<file path="src/rtl/mod12_pkg.sv">
// Shared types and constants for the MOD-12 rollover tracker.
package mod12_pkg;

  typedef enum logic [1:0] {
    S_INIT  = 2'd0,
    S_TRACK = 2'd1,
    S_FAULT = 2'd2
  } state_t;

  localparam int MOD12_LAST = 11;
  localparam logic [3:0] RST_TENS = 4'd1;
  localparam logic [3:0] RST_ONES = 4'd2;

endpackage

</file>
<file path="src/rtl/mod12_disp_dec.sv">
// Combinational count to 12-hour BCD decoder; a count of 0 reads as 12.
module mod12_disp_dec
  import mod12_pkg::*;
#(
  parameter int CW = 4
) (
  input  logic [CW-1:0] cnt,
  output logic [3:0]    tens,
  output logic [3:0]    ones
);

  always_comb begin
    tens = 4'd0;
    ones = 4'd0;
    if (cnt == '0) begin
      tens = RST_TENS;
      ones = RST_ONES;
    end else if (cnt >= CW'(10)) begin
      tens = 4'd1;
      ones = 4'(cnt - CW'(10));
    end else begin
      ones = 4'(cnt);
    end
  end

endmodule

</file>
<file path="src/rtl/mod12_rollover_tracker.sv">
// Monitor for a MOD-12 loadable counter: 12-hour display, AM/PM, wrap pulse and fault flags.
// Define MOD12_DAYCNT_EN to add the day_cnt output counting PM->AM rollovers.
//
// state   | meaning
// S_INIT  | first sample after reset, no sequence check
// S_TRACK | checking each transition, outputs live
// S_FAULT | fault latched, outputs frozen until rst
module mod12_rollover_tracker
  import mod12_pkg::*;
#(
  parameter int MOD  = MOD12_LAST + 1,
  parameter int CW   = 4,
  parameter int DAYW = 8
) (
  input  logic          clk,
  input  logic          rst,
  input  logic [CW-1:0] cnt,
  input  logic          ld,
  output logic [3:0]    disp_tens,
  output logic [3:0]    disp_ones,
  output logic          pm,
  output logic          wrap,
  output logic          valid,
  output logic          err_range,
  output logic          err_seq
`ifdef MOD12_DAYCNT_EN
  ,
  output logic [DAYW-1:0] day_cnt
`endif
);

  localparam logic [CW-1:0] LAST = CW'(MOD - 1);

  state_t        state_q, state_d;
  logic [CW-1:0] prev_q;
  logic          ld_q;
  logic [CW-1:0] succ;
  logic          out_of_range, seq_bad, wrap_ev, capture;
  logic [3:0]    dec_tens, dec_ones;

  mod12_disp_dec #(.CW(CW)) u_dec (
    .cnt  (cnt),
    .tens (dec_tens),
    .ones (dec_ones)
  );

  always_comb begin
    state_d      = state_q;
    out_of_range = (cnt > LAST);
    seq_bad      = 1'b0;
    wrap_ev      = 1'b0;
    capture      = 1'b0;
    succ         = (prev_q == LAST) ? '0 : prev_q + 1'b1;
    unique case (state_q)
      S_INIT: begin
        if (!out_of_range) begin
          capture = 1'b1;
          state_d = S_TRACK;
        end
      end
      S_TRACK: begin
        // a load accepts any in-range value; a load landing on 0 is not a wrap
        seq_bad = out_of_range || (!ld_q && (cnt != succ));
        if (!seq_bad) begin
          capture = 1'b1;
          wrap_ev = !ld_q && (prev_q == LAST);
        end
      end
      default: ;
    endcase
    if (out_of_range || seq_bad) state_d = S_FAULT;
  end

  always_ff @(posedge clk) begin
    if (rst) begin
      state_q   <= S_INIT;
      prev_q    <= '0;
      ld_q      <= 1'b0;
      disp_tens <= RST_TENS;
      disp_ones <= RST_ONES;
      pm        <= 1'b0;
      wrap      <= 1'b0;
      valid     <= 1'b0;
      err_range <= 1'b0;
      err_seq   <= 1'b0;
`ifdef MOD12_DAYCNT_EN
      day_cnt   <= '0;
`endif
    end else begin
      state_q <= state_d;
      ld_q    <= ld;
      valid   <= (state_d == S_TRACK);
      wrap    <= wrap_ev;
      if (out_of_range) err_range <= 1'b1;
      if (seq_bad)      err_seq   <= 1'b1;
      if (capture) begin
        prev_q    <= cnt;
        disp_tens <= dec_tens;
        disp_ones <= dec_ones;
      end
      if (wrap_ev) pm <= ~pm;
`ifdef MOD12_DAYCNT_EN
      if (wrap_ev && pm) day_cnt <= day_cnt + 1'b1;
`endif
    end
  end

endmodule

</file>
<file path="config.mk">
export PLATFORM = asap7
export DESIGN_NAME = mod12_rollover_tracker
export DESIGN_NICKNAME = d
export VERILOG_FILES = /design/src/rtl/mod12_pkg.sv /design/src/rtl/mod12_disp_dec.sv /design/src/rtl/mod12_rollover_tracker.sv
export SDC_FILE = /design/constraint.sdc
export NUM_CORES = 1
export LEC_CHECK = 0
export BUFFER_PORTS_ARGS = -buffer_cell BUFx3_ASAP7_75t_R
export CAP_MARGIN = 20
export CORE_MARGIN = 2
export CORE_UTILIZATION = 48
export CORNER = BC
export CTS_CLUSTER_DIAMETER = 20
export DETAILED_ROUTE_END_ITERATION = 7
export GPL_TIMING_DRIVEN = 0
export PLACE_DENSITY = 0.71
export RECOVER_POWER = 100
export SETUP_SLACK_MARGIN = 40.0
export SKIP_CTS_REPAIR_TIMING = 1
export SLEW_MARGIN = 20
export SYNTH_ARGS = -nofsm -noshare
export SYNTH_HDL_FRONTEND = slang
export SYNTH_HIERARCHICAL = 1
export SYNTH_MINIMUM_KEEP_SIZE = 0
export SYNTH_SLANG_ARGS = --single-unit
</file>
<file path="constraint.sdc">
# times in ps, capacitances in fF
create_clock -name clk -period 278 [get_ports clk]
set_clock_uncertainty 10 [all_clocks]
set_input_delay 13.9 -clock clk [delete_from_list [all_inputs] [get_ports clk]]
set_output_delay 13.9 -clock clk [all_outputs]
set_load 2 [all_outputs]
</file>
==> impl_metrics.yaml <==
global_route:
  grt_max_degree: 12
  grt-ovfl-total: 0
  grt_pass1_wl_um: 477
  grt_pass1_vias: 1043
  track_usage: 0.0372
die:
  chipWidth_um: 9.83
  die_h_um: 9.83
  dieArea_um2: 96.7
  initial_utilization: 0.498
  rows: 21
  core_region_area_um2: 32.8
  io_pins: 20
timing:
  whs_ps: 0.146
  finalSetupViolCount: 0
  worstMarginPinSlew_ps: 45.4
  setup_ws_ps: 40.5
  fin_setup_tns_ps: 0
  rsz0062_at_grt: "false"
  slew_headroom: 0.858
  hold_violations: 0
  post-route-period-util: 0.854
  maxSlewViolCount: 0
  period_minus_slack_ps: 237
  fmax_mhz: 4210
route:
  drc: 0
  drt_iter0_drc: 12
  drt-total-wl_um: 302
  antenna_left: 0
  vias: 1214
  first_pass_iters: 2
  wire_per_inst_um: 1.43
  detail_route.vias_per_cell: 5.75
setup_path:
  cp.required_ps: 297
  arrival_ps: 257
  slowest_stage: "DFFHQNx1"
  critPathTopFamily: "simple AND/OR/NAND/NOR gates"
  cp-start-kind: "flop"
  max_stage_delay_ps: 58
  cp_cell_sequence: "NOR2x2 > AND3x1 > OR3x1 > AO21x1 > OAI21x1 > BUFx2 > AND2x2"
  criticalPathCategory: "flop to flop"
  worst-path-max-fanout: 10
  path_buf_inv: 1
  end_kind: "flop"
finish:
  diodes: 0
  nNetsFinal: 177
  final_cell_count_no_fill: 211
  fin_util: 0.611
  multiInputGateArea_um2: 8.24
  drive_gt1_frac: 0.402
  fillers: 180
  seq_area_um2: 5.83
  area_growth_pct: 22.6
synthesis:
  syn_area_um2: 16.3
  ys.warnings.count: 33
  ys_seq_area_frac: 0.357
  synth.avg_cell_area_um2: 0.121
  ys_seq_elements: 20
  synth_cell_types: 25
  synth_cells: 135
placed_design:
  place_congestion: 0.477
  pre_cts_ws_ps: 51.0
  io_buffers: 18
  place_inst: 197
  dpl.hpwl_um: 231
min_path:
  hold_path_class: "input port to flop"
pwr:
  ir_worst_vdd_mv: 6.26
  p_leak_nw: 10.5
  powerDensity_nw_per_um2: 14400
clock_tree:
  cts_tree: "done"
  cts_buffers: 3
  clock_sinks: 20
  h-tree-depth: 1
  insertion_delay_ps: 34
  clockRootBuffer: "BUFx2"
  clockBufferDepth: 2
  cts.reportedPaths.clkPinSlew_ps: 26
status:
  status: "completed"
run:
  maxCapViolCount: 0
flip-flops by register name, summed over array words and instances, names as in the netlist:
name / flops
disp_ones: 4
disp_tens: 4
prev_q: 4
state_q: 2
err_range: 1
err_seq: 1
ld_q: 1
pm: 1
valid: 1
wrap: 1
path summary, 6_finish.rpt:
path / start / endpoint / slack, ps / cells after the start
hold / removal: cnt[0] / prev_q[0] / 0.1 / 4
hold reg to reg: err_seq / err_seq / 36 / 1
setup / recovery: prev_q[0] / valid / 41 / 7
setup reg to reg: prev_q[0] / valid / 41 / 7
worst min-delay path: stages:
cell,delay (ps)
BUFx2,10
BUFx3,15
INVx1,7
AOI211x1,11
cells by family (layout without fill, tap and decap cells):
family | after synthesis | after routing | share of synthesized area
simple gates | 31 | 31 | 0.177
other cells | 1 | 3 | 0.00268
flops | 20 | 20 | 0.357
compound gates | 40 | 40 | 0.318
xor+xnor | 1 | 1 | 0.00982
buf+inv | 42 | 74 | 0.136
cells in the final DEF, fill, tap and decap left out:
master and count:
BUFx3 5, INVx1 31, AOI211x1 10, BUFx2 36, OAI21x1 5, OR3x1 6
INVx2 1, DFFHQNx1 20, OA211x2 13, AND3x1 5, AO21x2 1, AND2x2 6
BUFx4f 1, NOR2x1 5, TIELOx1 3, NOR2x2 1, OA21x2 3, XOR2x2 1
AO221x1 1, NAND3x1 1, OR4x1 1, AOI221x1 1, AOI21x1 2, AO21x1 4
NAND2x1 5, OR5x1 1
report_power, final:
part           internal, W  leakage, nW  total (W)  switching (W)
logic            0.0000457         7.15  0.0000947      0.0000490
registers         0.000125         3.17   0.000135     0.00000993
clock network    0.0000233        0.217  0.0000576      0.0000343
total             0.000194         10.5   0.000287      0.0000931
metrics by stage:
stage | power [W] | cell area, um2
2_1_floorplan | 0.000213 | 16.4
3_3_place_gp | 0.000235 | 19.2
3_5_place_dp | 0.000236 | 19.2
4_1_cts | 0.000291 | 19.6
5_1_grt | 0.000297 | 20.0
6_report | 0.000287 | 20.0
cell usage after synthesis:
cell type | count | area share
BUFx6f | 1 | 0.0089
NOR2x2 | 1 | 0.0089
AND3x1 | 5 | 0.027
OR5x1 | 1 | 0.0071
AOI211x1 | 10 | 0.11
OA211x2 | 13 | 0.093
AO21x1 | 4 | 0.021
BUFx2 | 9 | 0.040
TIELOx1 | 1 | 0.0027
NAND3x1 | 1 | 0.0098
OAI21x1 | 5 | 0.036
OR3x1 | 6 | 0.032
OR4x1 | 1 | 0.0063
AO221x1 | 1 | 0.0089
NOR2x1 | 5 | 0.027
INVx2 | 1 | 0.0036
XOR2x2 | 1 | 0.0098
AOI221x1 | 1 | 0.013
INVx1 | 31 | 0.083
AO21x2 | 1 | 0.0063
AOI21x1 | 2 | 0.014
NAND2x1 | 5 | 0.027
AND2x2 | 6 | 0.032
DFFHQNx1 | 20 | 0.36
OA21x2 | 3 | 0.019
layout make-up:
class	count	area share
inverter	32	0.0706
clock buffer	4	0.0168
sequential	20	0.291
tie	3	0.00656
timing repair buffer	28	0.106
buffer	10	0.0364
tap	42	0.0612
multi-input combinational	72	0.412
routing by layer:
metal | up-vias | routed length [um] | GRT usage | share of wire
M2 | 636 | 127 | 0.0834 | 0.42
M1 | 510 | - | - | -
M5 | 0 | 11 | 0.0180 | 0.036
M6 | 0 | 0 | 0 | 0
M3 | 56 | 144 | 0.0712 | 0.48
M4 | 12 | 18 | 0.00866 | 0.060
M7 | - | 0 | 0 | 0
(Power assumes the default switching activity.)
